[config.mk]
export PLATFORM = ihp-sg13g2
export DESIGN_NAME = sdram_host_arbiter
export DESIGN_NICKNAME = d
export VERILOG_FILES = /design/src/rtl/sdram_arb_pkg.sv /design/src/rtl/rr_picker.sv /design/src/rtl/sdram_host_arbiter.sv
export SDC_FILE = /design/constraint.sdc
export NUM_CORES = 1
export LEC_CHECK = 0
export ABC_CLOCK_PERIOD_IN_PS = 4200
export BUFFER_PORTS_ARGS = -buffer_cell sg13g2_buf_4
export CAP_MARGIN = 0
export CORE_MARGIN = 25
export CORE_UTILIZATION = 25
export CTS_BUF_LIST = sg13g2_buf_8
export DETAILED_ROUTE_END_ITERATION = 7
export GPL_TIMING_DRIVEN = 0
export PLACE_DENSITY = 0.52
export SYNTH_ARGS = -nofsm -noshare
export SYNTH_HDL_FRONTEND = slang
export SYNTH_SLANG_ARGS = --single-unit
[constraint.sdc]
create_clock -name REF_CLK -period 4.2 [get_ports REF_CLK]
set_input_delay 0.63 -clock REF_CLK [delete_from_list [all_inputs] [get_ports REF_CLK]]
set_output_delay 0.63 -clock REF_CLK [all_outputs]
set_load 0.01 [all_outputs]
[src/rtl/sdram_arb_pkg.sv]
// Shared types and constants for the SDRAM host-port arbiter.
// Address/data defaults mirror the SDRAM controller parameter header.
package sdram_arb_pkg;

    typedef enum logic [2:0] {
        ST_IDLE    = 3'd0,
        ST_ISSUE   = 3'd1,
        ST_WAIT    = 3'd2,
        ST_RELEASE = 3'd3,
        ST_GAP     = 3'd4
    } arb_state_e;

    localparam int ARB_ASIZE = 23;
    localparam int ARB_DSIZE = 16;
    localparam int WDOG_W    = 16;

endpackage

[src/rtl/rr_picker.sv]
// Combinational round-robin picker: first set request after last_winner wins.
module rr_picker #(
    parameter int N  = 4,
    parameter int IW = $clog2(N)
) (
    input  logic [N-1:0]  req,
    input  logic [IW-1:0] last_winner,
    output logic [N-1:0]  gnt,
    output logic [IW-1:0] idx
);

    int   p;
    logic found;

    always_comb begin
        gnt   = '0;
        idx   = '0;
        found = 1'b0;
        p     = 0;
        for (int off = 1; off <= N; off++) begin
            p = int'(last_winner) + off;
            if (p >= N) p = p - N;
            if (!found && req[p]) begin
                gnt[p] = 1'b1;
                idx    = IW'(p);
                found  = 1'b1;
            end
        end
    end

endmodule

[src/rtl/sdram_host_arbiter.sv]
// Serialises whole burst transactions from NUM_PORTS clients onto the single
// SDRAM controller host port, with level WR/RD, a forced idle gap and a watchdog.
module sdram_host_arbiter
    import sdram_arb_pkg::*;
#(
    parameter int NUM_PORTS  = 4,
    parameter int ASIZE      = ARB_ASIZE,
    parameter int DSIZE      = ARB_DSIZE,
    parameter int GAP_CYCLES = 2,
    parameter int TIMEOUT    = 1023
) (
    input  logic                       REF_CLK,
    input  logic                       RESET_N,
    input  logic [NUM_PORTS-1:0]       REQ,
    input  logic [NUM_PORTS-1:0]       REQ_WR,
    input  logic [NUM_PORTS*ASIZE-1:0] REQ_ADDR,
    input  logic [NUM_PORTS*8-1:0]     REQ_LEN,
    input  logic [NUM_PORTS*DSIZE-1:0] REQ_WDATA,
    output logic [NUM_PORTS-1:0]       GNT,
    output logic [NUM_PORTS-1:0]       ACK,
    output logic [NUM_PORTS-1:0]       ERR,
    output logic [NUM_PORTS-1:0]       PORT_IN_REQ,
    output logic [NUM_PORTS-1:0]       PORT_OUT_VALID,
    output logic                       BUSY,
    output logic [ASIZE-1:0]           ADDR,
    output logic [7:0]                 LENGTH,
    output logic                       WR,
    output logic                       RD,
    output logic [DSIZE-1:0]           DATAIN,
    input  logic                       DONE,
    input  logic                       IN_REQ,
    input  logic                       OUT_VALID
);

    localparam int IW = $clog2(NUM_PORTS);
    localparam logic [WDOG_W-1:0] WDOG_LIMIT = WDOG_W'(TIMEOUT);
    localparam logic [7:0]        GAP_LOAD   = 8'(GAP_CYCLES - 1);

    arb_state_e           state_q, state_d;
    logic [NUM_PORTS-1:0] gnt_q, gnt_d, ack_q, ack_d, err_q, err_d;
    logic [ASIZE-1:0]     addr_q, addr_d;
    logic [7:0]           len_q, len_d, gap_q, gap_d;
    logic                 dir_q, dir_d, wr_q, wr_d, rd_q, rd_d;
    logic [IW-1:0]        last_q, last_d;
    logic [WDOG_W-1:0]    wdog_q, wdog_d;

    logic [NUM_PORTS-1:0] pick_gnt;
    logic [IW-1:0]        pick_idx;
    logic [7:0]           pick_len;

    rr_picker #(.N(NUM_PORTS), .IW(IW)) u_picker (
        .req         (REQ),
        .last_winner (last_q),
        .gnt         (pick_gnt),
        .idx         (pick_idx)
    );

    assign pick_len = REQ_LEN[pick_idx*8 +: 8];

    always_comb begin
        state_d = state_q;
        gnt_d   = gnt_q;
        addr_d  = addr_q;
        len_d   = len_q;
        dir_d   = dir_q;
        last_d  = last_q;
        wr_d    = wr_q;
        rd_d    = rd_q;
        wdog_d  = wdog_q;
        gap_d   = gap_q;
        ack_d   = '0;
        err_d   = '0;
        case (state_q)
            ST_IDLE: if (|REQ) begin
                gnt_d   = pick_gnt;
                addr_d  = REQ_ADDR[pick_idx*ASIZE +: ASIZE];
                len_d   = (pick_len == 8'd0) ? 8'd1 : pick_len;
                dir_d   = REQ_WR[pick_idx];
                last_d  = pick_idx;
                state_d = ST_ISSUE;
            end
            ST_ISSUE: begin
                wr_d    = dir_q;
                rd_d    = ~dir_q;
                wdog_d  = '0;
                state_d = ST_WAIT;
            end
            ST_WAIT: begin
                // DONE is checked first so a completion on the timeout edge still ACKs
                if (DONE) begin
                    wr_d    = 1'b0;
                    rd_d    = 1'b0;
                    ack_d   = gnt_q;
                    gnt_d   = '0;
                    state_d = ST_RELEASE;
                end else if (wdog_q == WDOG_LIMIT) begin
                    wr_d    = 1'b0;
                    rd_d    = 1'b0;
                    err_d   = gnt_q;
                    gnt_d   = '0;
                    state_d = ST_RELEASE;
                end else begin
                    wdog_d  = wdog_q + WDOG_W'(1);
                end
            end
            ST_RELEASE: if (!DONE) begin
                gap_d   = GAP_LOAD;
                state_d = ST_GAP;
            end
            ST_GAP: begin
                if (gap_q == 8'd0) state_d = ST_IDLE;
                else               gap_d   = gap_q - 8'd1;
            end
            default: state_d = ST_IDLE;
        endcase
    end

    always_ff @(posedge REF_CLK or negedge RESET_N) begin
        if (!RESET_N) begin
            state_q <= ST_IDLE;
            gnt_q   <= '0;
            ack_q   <= '0;
            err_q   <= '0;
            addr_q  <= '0;
            len_q   <= '0;
            dir_q   <= 1'b0;
            last_q  <= IW'(NUM_PORTS - 1);
            wr_q    <= 1'b0;
            rd_q    <= 1'b0;
            wdog_q  <= '0;
            gap_q   <= '0;
        end else begin
            state_q <= state_d;
            gnt_q   <= gnt_d;
            ack_q   <= ack_d;
            err_q   <= err_d;
            addr_q  <= addr_d;
            len_q   <= len_d;
            dir_q   <= dir_d;
            last_q  <= last_d;
            wr_q    <= wr_d;
            rd_q    <= rd_d;
            wdog_q  <= wdog_d;
            gap_q   <= gap_d;
        end
    end

    always_comb begin
        DATAIN = '0;
        for (int i = 0; i < NUM_PORTS; i++)
            if (gnt_q[i]) DATAIN = DATAIN | REQ_WDATA[i*DSIZE +: DSIZE];
    end

    assign GNT            = gnt_q;
    assign ACK            = ack_q;
    assign ERR            = err_q;
    assign ADDR           = addr_q;
    assign LENGTH         = len_q;
    assign WR             = wr_q;
    assign RD             = rd_q;
    assign BUSY           = (state_q != ST_IDLE);
    assign PORT_IN_REQ    = gnt_q & {NUM_PORTS{IN_REQ}};
    assign PORT_OUT_VALID = gnt_q & {NUM_PORTS{OUT_VALID}};

endmodule

### Yosys cells after proc, flatten, opt, wreduce, memory -nomap -nowiden

Index checks and enable logic that the tools add are counted.

| word-level totals | value |
|---|---|
| register bits | 75 |
| input port bits | 201 |
| output and inout port bits | 70 |
| logic and storage cells | 150 |

| operators by class | value |
|---|---|
| add/subtract/negate cells | 10 |
| $mul | 1 |
| order comparisons | 13 |
| equal/unequal tests | 12 |
| shift-type cells | 2 |
| mux-type cells | 67 |
| bitwise gates (word level) | 9 |
| reductions and logical operators | 24 |

Operator list:

| kind | number |
|---|---|
| $ge 32x1->1 const B | 4 |
| $ge 32x4->1 const B | 4 |
| $lt 32x4->1 const B | 4 |
| $mux 32 | 4 |
| $sub 32x4->32 const B | 4 |
| $mux 16 | 6 |
| $shiftx 92x8->23 | 1 |
| $mux 4 | 12 |
| $or 16x16->16 | 3 |
| $pmux 16 s2 | 1 |
| $shiftx 32x6->8 | 1 |
| $mux 8 | 3 |
| $mux 1 | 18 |
| $add 16x1->16 const B | 1 |
| $eq 16x10->1 const B | 1 |
| $logic_not 8->1 | 2 |
| $pmux 8 s2 | 1 |
| $mux 3 | 5 |
| $pmux 3 s5 | 1 |
| $ne 2x2->1 const B | 6 |
| $or 4x4->4 | 3 |
| $bmux 1 s2 | 5 |
| $reduce_and 3->1 | 3 |
| $and 4x4->4 | 2 |
| other kinds (23) | 43 |

### Logic depth before layout (Yosys ltp)

Gate-level depths: netlist of the first run.

| depth | value |
|---|---|
| word-level depth | 19 |
| gate-level depth with buffers | 9 |
| gate-level depth less buffers | 6 |

### By module

Synthesis of the first run repeated with hierarchy kept, for this count alone.

| second synthesis, totals | value |
|---|---|
| cell total of the unflattened synthesis | 446 |
| area, all modules | 8364.8 um2 |

Modules (own cells, without submodules):

| module | times used | cells each | area each (um2) | seq. area each (um2) |
|---|---|---|---|---|
| sdram_host_arbiter | 1 | 409 | 8034.7 | 3674.2 |
| rr_picker | 1 | 37 | 330.2 | 0.0 |

### Least setup slack after synthesis of the first run

No wires, ideal clock.

| timing path | value |
|---|---|
| path kind | input port to flip-flop |
| start point | input REQ[3] |
| end point | register addr_q[10], in the netlist ADDR[10] |
| library setup time | 0.122 ns |
| data arrival time | 1.853 ns |
| data required time | 4.078 ns |
| slack | 2.225 ns |
| stages | 9 |
| buffers on the path | 4 |
| cells stage by stage | buf_2 -> nor2b_1 -> a21oi_1 -> o21ai_1 -> buf_2 -> buf_4 -> buf_4 -> mux4_1 -> mux2_1 |

| between the ends | value |
|---|---|
| cells in the longest elaborated chain, start to end | 15 |
| elaborated cells between the ends (all ways) | 29 |
| classes of those cells | 1 x mul; 1 x shift; 19 x mux; 8 x reduce/logical |

RTL lines:

| item | RTL line | source |
|---|---|---|
| start: declaration | sdram_host_arbiter.sv:14 | `input logic [NUM_PORTS-1:0] REQ,` |
| $bmux 1 s2 | rr_picker.sv:23 | `if (!found && req[p]) begin` |
| $mux 1 (not written as such) (2 in a row) | rr_picker.sv:23 |  |
| $mux 1 | rr_picker.sv:23 |  |
| $logic_not 1->1 | rr_picker.sv:23 |  |
| $logic_and 1x1->1 | rr_picker.sv:23 |  |
| $mux 1 | rr_picker.sv:23 |  |
| $logic_not 1->1 | rr_picker.sv:23 |  |
| $logic_and 1x1->1 | rr_picker.sv:23 |  |
| $mux 1 | rr_picker.sv:23 |  |
| $logic_not 1->1 | rr_picker.sv:23 |  |
| $logic_and 1x1->1 | rr_picker.sv:23 |  |
| $mux 2 | rr_picker.sv:23 |  |
| $mul 2x5->7 | sdram_host_arbiter.sv:76 | `addr_d = REQ_ADDR[pick_idx*ASIZE +: ASIZE];` |
| $shiftx 92x8->23 | sdram_host_arbiter.sv:76 |  |
| end signal: assignment | sdram_host_arbiter.sv:137 | `addr_q <= addr_d;` |
| end: declaration | sdram_host_arbiter.sv:41 | `logic [ASIZE-1:0] addr_q, addr_d;` |

Parallel ways exist; a longest one is shown, timed or not. The select of a mux whose other input is x is not followed.
A chain may end at the register's enable or synchronous reset.

### Worst setup path after layout of the first run

| timing path | value |
|---|---|
| start point | input REQ[3] |
| end point | register addr_q[12], in the netlist ADDR[12] |

Same word-level chain as after synthesis.

==> results of run 1 <==
==> cells in the mapped netlist, types with 4 or more instances <==
| cell type | number |
|---|---|
| or3_1 | 5 |
| buf_4 | 4 |
| nor4_1 | 4 |
| a22oi_1 | 34 |
| nand3_1 | 4 |
| and2_1 | 25 |
| mux4_1 | 32 |
| a21oi_1 | 16 |
| nor3_1 | 9 |
| dfrbpq_1 | 75 |
| a21o_1 | 13 |
| buf_2 | 5 |
| xnor2_1 | 6 |
| buf_1 | 23 |
| mux2_1 | 38 |
| o21ai_1 | 33 |
| nand2_1 | 32 |
| nor2_1 | 26 |
| inv_1 | 13 |
==> per-layer routing <==
layer   GRT usage (%)  vias to the layer above  share of wire, %
Metal5              0                        -                 0
Metal1              -                     2301                 -
Metal2           15.2                     2049                49
Metal4              0                        0              0.80
Metal3           12.5                       49                51
==> placed cells by master (no fill, tap or decap), drive strengths merged, types with 6 or more instances in the layout <==
| cell type | Yosys | routed |
|---|---|---|
| buf | 32 | 353 |
| dfrbpq | 75 | 75 |
| mux2 | 38 | 38 |
| a22oi | 34 | 34 |
| o21ai | 33 | 33 |
| nand2 | 32 | 32 |
| mux4 | 32 | 32 |
| nor2 | 26 | 26 |
| and2 | 25 | 25 |
| inv | 13 | 18 |
| a21oi | 18 | 18 |
| a21o | 13 | 13 |
| nor3 | 9 | 9 |
| xnor2 | 6 | 6 |
==> tightest hold or removal path, stage by stage, from the launching register on <==
cell and delay (ns):
dfrbpq_1 0.18, inv_1 0.04, a21oi_1 0.03
==> worst max path at each step <==
stage / to / slack [ns] / depth (start not counted)
after CTS: ADDR[12] / 1.62 / 11
after floorplan: ADDR[10] / 2.22 / 9
final: ADDR[12] / 1.59 / 11
after detailed placement: ADDR[12] / 1.36 / 11
after global placement: ADDR[12] / 2.03 / 9
after global routing: ADDR[19] / 1.51 / 11
==> state kept, by name, summed over array words and instances (netlist names), 2 cells and up <==
name     flops
GNT          4
state_q      3
LENGTH       8
gap_q        8
ERR          4
ADDR        23
wdog_q      16
last_q       2
ACK          4
==> stage by stage <==
stage	utilization (%)	cells	instance area (um2)	setup slack [ns]	hold slack [ns]
finish	39.8	746	12700	1.59	0.282
detailed placement	38.5	724	12300	1.36	0.281
CTS	39.8	746	12700	1.62	0.290
global route	39.8	746	12700	1.51	0.310
global placement	37.7	688	12000	2.03	0.268
floorplan	-	420	8150	2.22	0.256
==> cells by family after synthesis <==
family | Yosys count | share of synthesized area, %
AO/OA/AOI/OAI | 99 | 12.5
XOR/XNOR | 9 | 1.60
buffers and inverters | 45 | 4.18
flip-flops | 75 | 45.1
multiplexers | 70 | 23.4
AND/OR/NAND/NOR | 122 | 13.2
==> where the power goes <==
group | total (mW) | switching [mW] | internal (mW)
sequential | 0.948 | 0 | 0.948
combinational | 0.188 | 0.0554 | 0.133
clock | 0.489 | 0.190 | 0.298
total | 1.63 | 0.246 | 1.38
==> final cells by class <==
| type | instances | share of cell area, % |
|---|---|---|
| Sequential cell | 75 | 28.9 |
| Multi-Input combinational cell | 300 | 32.5 |
| Inverter | 13 | 0.556 |
| Clock inverter | 5 | 0.214 |
| Buffer | 32 | 2.12 |
| Clock buffer | 17 | 3.15 |
| Timing Repair Buffer | 304 | 32.6 |
==> impl_metrics.tcl, run 1 <==
set metrics [dict create \
    vias_per_cell 5.90 \
    fp.dieH_um 231 \
    outcome "finished with violations" \
    setup_viol 0 \
    r2r_start "last_q[1]" \
    routed-wl-metal4_um 223 \
    antenna_found_initial 0 \
    die-area_um2 53200 \
    reg2reg_depth 11 \
    crit_type "in2reg" \
    slew_violations 0 \
    h-tree-depth 4 \
    syn_avg_cell_area_um2 19.4 \
    coreArea_um2 32000 \
    syn_area_um2 8150 \
    powerDensity_nw_per_um2 128 \
    numCtsBuffers 17 \
    netlist.area_leader.share_pct 45.1 \
    insertion_delay_ns 0.23 \
    num_rows 47 \
    yosysSeqAreaShare_pct 45.1 \
    first_pass_iters 4 \
    drcViolationCount 0 \
    synth_seq_cells 75 \
    fillers 1960 \
    synth_ff_type "dfrbpq_1" \
    whs_path_depth 2 \
    wirelength_mm 27.8 \
    grt_setup_unrepaired "false" \
    critPathMaxFanout 8 \
    max_freq_mhz 384 \
    max_cap_violations 0 \
    tightest_slew_ns 0.413 \
    path_cells "buf_2 > nor2b_1 > a21oi_1 > o21ai_1 > buf_2 > buf_4 > buf_1 > buf_4 > buf_1 > mux4_1 > mux2_1" \
    min_to "gap_q[7]" \
    startpoint "REQ[3]" \
    io_pins 271 \
    portBuffers 268 \
    cts.path.max_buffers 2 \
    clock-sinks 75 \
    fin_crit_sh_pct 62.0 \
    critPathArrivalTime_ns 2.72 \
    synth_cell_type_count 30 \
    dpl.hpwl_mm 24.5 \
    yosys_warnings 1 \
    cts_resized 0 \
    nWellTaps 0 \
    drv_fanout 1 \
    skew_ns 0.00572 \
    area_growth_pct 56.2 \
    ant_nets 0 \
    worst-path-buf-inv 6 \
    grt_max_degree 17 \
    cp-end-kind "register" \
    slew_headroom_pct 83.5 \
    cp.required_ns 4.31 \
    place_congestion 0.618 \
    synthesis.nets 621 \
    setup_tns_ns 0 \
    drt_iter0_markers 154 \
    hold_class "reg2reg" \
    min_from "gap_q[7]" \
    rrSetupSlack_ns 1.74 \
    yosysTopAreaCell "dfrbpq_1" \
    reg2reg_to "ADDR[12]" \
    postCtsSetupBuffers 0 \
    grt.total_usage_pct 6.88 \
    nNetsFinal 944 \
    peakVddDrop_mv 1.69 \
    wl_metal2_mm 13.5 \
    die_w_um 231 \
    syn_inst 420 \
    multi_input_area_um2 4140 \
    hold_viol 0 \
    crit_family "buffers and inverters" \
    critPathMaxStageDelay_ns 0.35 \
    power.total_mw 1.63 \
    vias 4399 \
    violations "max-fanout violations" \
    cts_hold_buf 0 \
    p_leak_nw 1310 \
    diodes 0 \
    wl_per_cell_um 37.3 \
    fin_crit_ns 2.61 \
    drive_above_1_share_pct 39.8 \
    grt_pass1_vias 5010 \
    grt_overflow 0 \
    slowest_stage "mux4_1" \
    seq_area_um2 3670 \
    cts_tree "done" \
    clk_pin_slew_ns 0.03 \
    start_util_pct 25.5 \
    synth_area_leaders "dfrbpq_1, mux4_1, mux2_1, a22oi_1, o21ai_1" \
    root_buffer "buf_8" \
    metal3_length_mm 14.1 \
    startpoint_type "input port" \
    grt_pass1_wl_mm 40.4 \
]
Note: power is estimated with default switching activity, not from simulation.
==> run 2, diff against run 1 <==
--- a/config.mk
+++ b/config.mk
@@ -5,7 +5,7 @@
 export SDC_FILE = /design/constraint.sdc
 export NUM_CORES = 1
 export LEC_CHECK = 0
-export ABC_CLOCK_PERIOD_IN_PS = 4200
+export ABC_CLOCK_PERIOD_IN_PS = 2400
 export BUFFER_PORTS_ARGS = -buffer_cell sg13g2_buf_4
 export CAP_MARGIN = 0
 export CORE_MARGIN = 25
==> constraint.sdc (replaced) <==
create_clock -name REF_CLK -period 2.4 [get_ports REF_CLK]
set_input_delay 0.36 -clock REF_CLK [delete_from_list [all_inputs] [get_ports REF_CLK]]
set_output_delay 0.36 -clock REF_CLK [all_outputs]
set_load 0.01 [all_outputs]
==> impl_metrics.tcl, run 2 (same netlist as run 1, synthesis figures left out) <==
set metrics [dict create \
    hold_viol 0 \
    min_to "gap_q[7]" \
    p_leak_nw 1310 \
    cts.path.max_buffers 2 \
    grt_max_degree 17 \
    coreArea_um2 32000 \
    cts_tree "done" \
    vias_per_cell 5.89 \
    powerDensity_nw_per_um2 223 \
    cp-end-kind "register" \
    fin_crit_ns 2.14 \
    place_congestion 0.618 \
    antenna_found_initial 0 \
    min_from "gap_q[7]" \
    drcViolationCount 0 \
    nNetsFinal 944 \
    grt_pass1_vias 5010 \
    setup_tns_ns 0 \
    drt_iter0_markers 154 \
    first_pass_iters 4 \
    cp.required_ns 2.51 \
    start_util_pct 25.5 \
    portBuffers 268 \
    slew_headroom_pct 84.8 \
    area_growth_pct 56.2 \
    hold_class "reg2reg" \
    largest_reg_flops 23 \
    nWellTaps 0 \
    wirelength_mm 27.8 \
    num_rows 47 \
    clk_pin_slew_ns 0.03 \
    drv_fanout 1 \
    die_w_um 231 \
    peakVddDrop_mv 2.96 \
    die-area_um2 53200 \
    startpoint_type "register" \
    wl_per_cell_um 37.3 \
    whs_path_depth 2 \
    io_pins 271 \
    ant_nets 0 \
    root_buffer "buf_8" \
    violations "max-fanout violations" \
    postCtsSetupBuffers 0 \
    max_cap_violations 0 \
    grt_pass1_wl_mm 40.4 \
    slew_violations 0 \
    reg2reg_to "ADDR[12]" \
    setup_viol 0 \
    crit_type "reg2reg" \
    h-tree-depth 4 \
    vias 4391 \
    grt_setup_unrepaired "false" \
    whs_ns 0.282 \
    dpl.hpwl_mm 24.5 \
    grt.total_usage_pct 6.88 \
    drive_above_1_share_pct 40.2 \
    layout_common_cells "buf_4, dfrbpq_1, buf_1, mux2_1, a22oi_1" \
    critPathArrivalTime_ns 2.26 \
    outcome "finished with violations" \
    reg2reg_depth 11 \
    diodes 0 \
    tightest_slew_ns 0.380 \
    clock-sinks 75 \
    skew_ns 0.00572 \
    grt_overflow 0 \
    numCtsBuffers 17 \
    critPathMaxFanout 8 \
    max_freq_mhz 466 \
    r2r_start "last_q[1]" \
    final_common_cell "buf_4" \
    insertion_delay_ns 0.23 \
    rrSetupSlack_ns 0.26 \
    fin_crit_sh_pct 89.4 \
    fp.dieH_um 231 \
]
-- run 2: what timing repair did --
item / in CTS / in global routing
endpoints found under the setup margin: 16 / 2
hold buffers: 0 / 0
resized for setup: 2 / 1
pin swaps: 0 / 0
gates cloned: 0 / 0
-- run 2: report_power, final --
part / internal [mW] / total [mW] / switching [mW]
logic: 0.232 / 0.329 / 0.0970
clock network: 0.521 / 0.855 / 0.333
registers: 1.66 / 1.66 / 0
total: 2.41 / 2.84 / 0.430
-- run 2: final cells by class --
type	count	area (um2)
clock inverters	5	27.2
inverters	13	70.8
clock buffers	17	401
multi-input cells	300	4140
plain buffers	32	270
fillers	1958	19200
flip-flops and latches	75	3670
repair buffers	304	4160
-- run 2: how the worst max path moves through the flow --
stage                         start       end  slack [ns]  cells past startpoint
after global placement       REQ[3]  ADDR[12]        0.50                      9
after floorplan              REQ[3]  ADDR[10]        0.69                      9
after CTS                 last_q[1]  ADDR[12]        0.12                     11
after global routing      last_q[1]  ADDR[19]        0.14                     12
final                     last_q[1]  ADDR[12]        0.26                     11
after detailed placement     REQ[3]  ADDR[12]       -0.17                     11
-- run 2: metrics by stage --
step	instances	cell area (um2)	worst slack [ns]	power, mW	utilization, %
floorplan	420	8150	0.695	1.78	-
global placement	688	12000	0.500	1.99	37.7
detailed placement	724	12300	-0.166	2.00	38.5
CTS	746	12700	0.116	2.87	39.8
global route	746	12700	0.140	2.93	39.8
finish	746	12700	0.255	2.84	39.8
-- run 2: worst max-delay path, cell delays in order, from the launching register on --
cell and delay [ns]:
dfrbpq_1 0.21, buf_2 0.11, buf_1 0.16, a22oi_1 0.11, o21ai_1 0.05, buf_2 0.20
buf_4 0.17, buf_2 0.20, buf_4 0.17, buf_2 0.21, mux4_1 0.31, mux2_1 0.12
-- run 2: per-layer routing --
layer / up-vias / global-route usage [%] / wire [um]
Metal2: 2047 / 15.2 / 13500
Metal5: - / 0 / 0
Metal4: 0 / 0 / 176
Metal1: 2300 / - / -
Metal3: 44 / 12.5 / 14100
==> run 3, diff against run 2 <==
--- a/config.mk
+++ b/config.mk
@@ -14,6 +14,7 @@
 export DETAILED_ROUTE_END_ITERATION = 7
 export GPL_TIMING_DRIVEN = 0
 export PLACE_DENSITY = 0.52
+export REMOVE_ABC_BUFFERS = 1
 export SYNTH_ARGS = -nofsm -noshare
 export SYNTH_HDL_FRONTEND = slang
 export SYNTH_SLANG_ARGS = --single-unit
==> impl_metrics.tcl, run 3 (same netlist as run 1, synthesis figures left out) <==
set metrics [dict create \
    coreArea_um2 32000 \
    path_cells "buf_1 > mux2_1 > a22oi_1 > o21ai_1 > buf_1 > buf_1 > buf_2 > mux4_1 > nor4_1 > a21o_1" \
    root_buffer "buf_8" \
    grt_max_degree 17 \
    skew_ns 0.00328 \
    ant_nets 0 \
    drcViolationCount 0 \
    cts_tree "done" \
    fin_crit_sh_pct 91.5 \
    nWellTaps 0 \
    grt.total_usage_pct 6.73 \
    p_leak_nw 1320 \
    h-tree-depth 4 \
    final_common_cell "buf_4" \
    cp-end-kind "register" \
    critPathMaxStageDelay_ns 0.36 \
    largest_reg_flops 23 \
    tightest_slew_ns 0.390 \
    critPathMaxFanout 8 \
    start_util_pct 25.5 \
    hold_viol 0 \
    startpoint_type "register" \
    setup_tns_ns 0 \
    violations "max-fanout violations" \
    io_pins 271 \
    postCtsSetupBuffers 0 \
    slew_headroom_pct 84.4 \
    powerDensity_nw_per_um2 225 \
    vias_per_cell 5.88 \
    grt_overflow 0 \
    grt_pass1_wl_mm 39.3 \
    cts_hold_buf 0 \
    max_cap_violations 0 \
    nNetsFinal 933 \
    whs_path_depth 2 \
    antenna_found_initial 0 \
    grt_pass1_vias 4826 \
    drive_above_1_share_pct 39.7 \
    slowest_stage "buf_1" \
    diodes 0 \
    die_w_um 231 \
    path_common_cell "buf_1" \
    finalInstanceArea_um2 12600 \
    vias 4321 \
    portBuffers 270 \
    setup_viol 0 \
    fin_crit_ns 2.20 \
    cp.required_ns 2.51 \
    drt_iter0_markers 262 \
    num_rows 47 \
    area_growth_pct 54.9 \
    slew_violations 0 \
    fp.dieH_um 231 \
    wirelength_mm 27.2 \
    max_freq_mhz 455 \
    hold_class "reg2reg" \
    crit_type "reg2reg" \
    outcome "finished with violations" \
    clk_pin_slew_ns 0.03 \
    drv_fanout 1 \
    numCtsBuffers 17 \
    grt_setup_unrepaired "false" \
    dpl.hpwl_mm 23.5 \
    utilization_pct 39.5 \
    whs_ns 0.282 \
    die-area_um2 53200 \
    clock-sinks 75 \
    postPlaceCellArea_um2 12200 \
    reg2reg_depth 10 \
    power.total_mw 2.85 \
    layout_common_cells "buf_4, dfrbpq_1, buf_1, mux2_1, a22oi_1" \
    wl_per_cell_um 37.0 \
    insertion_delay_ns 0.23 \
    peakVddDrop_mv 2.13 \
    first_pass_iters 4 \
    place_congestion 0.632 \
    critPathArrivalTime_ns 2.31 \
    cts.path.max_buffers 2 \
]
run 3: worst paths after layout:
check / start / endpoint / slack [ns]
hold / removal: gap_q[7] / gap_q[7] / 0.28
setup / recovery: last_q[1] / LENGTH[0] / 0.20
setup reg to reg: last_q[1] / LENGTH[0] / 0.20
max in group asynchronous: RESET_N / LENGTH[4] / 1.31
min in group asynchronous: RESET_N / wdog_q[6] / 0.51
hold reg to reg: gap_q[7] / gap_q[7] / 0.28
run 3: what timing repair did:
item / 4_1_cts / 5_1_grt
endpoints found under the hold margin: 0 / 0
gates resized for setup: 1 / 1
setup endpoints to repair: 1 / 1
run 3: layout make-up:
type                    instances  area (um2)
repair buffers                325        4320
multi-input cells             300        4140
clock inverters                 5        27.2
flip-flops and latches         75        3670
fillers                      1964       19300
inverters                      13        70.8
clock buffers                  17         401
run 3: report_power, final:
group | switching, mW | internal [mW]
Sequential | 0 | 1.66
Combinational | 0.0960 | 0.230
Clock | 0.338 | 0.521
Total | 0.434 | 2.41
run 3: per-layer routing:
layer	track usage (%)	wire length [um]
Metal2	15.5	13500
Metal4	0	264
Metal3	11.8	13400
Metal5	0	0
run 3: per-stage QoR:
stage,cells,worst slack (ns)
global route,735,0.0133
CTS,735,0.142
global placement,658,-2.30
detailed placement,713,-0.168
finish,735,0.204
floorplan,388,-1.37
run 3: worst max-delay path, delay by kind of cell (launching register included):
kind	cells	cell delay, ns
compound gates	3	0.27
buf+inv	4	0.99
flops	1	0.16
mux	2	0.48
simple gates	1	0.18
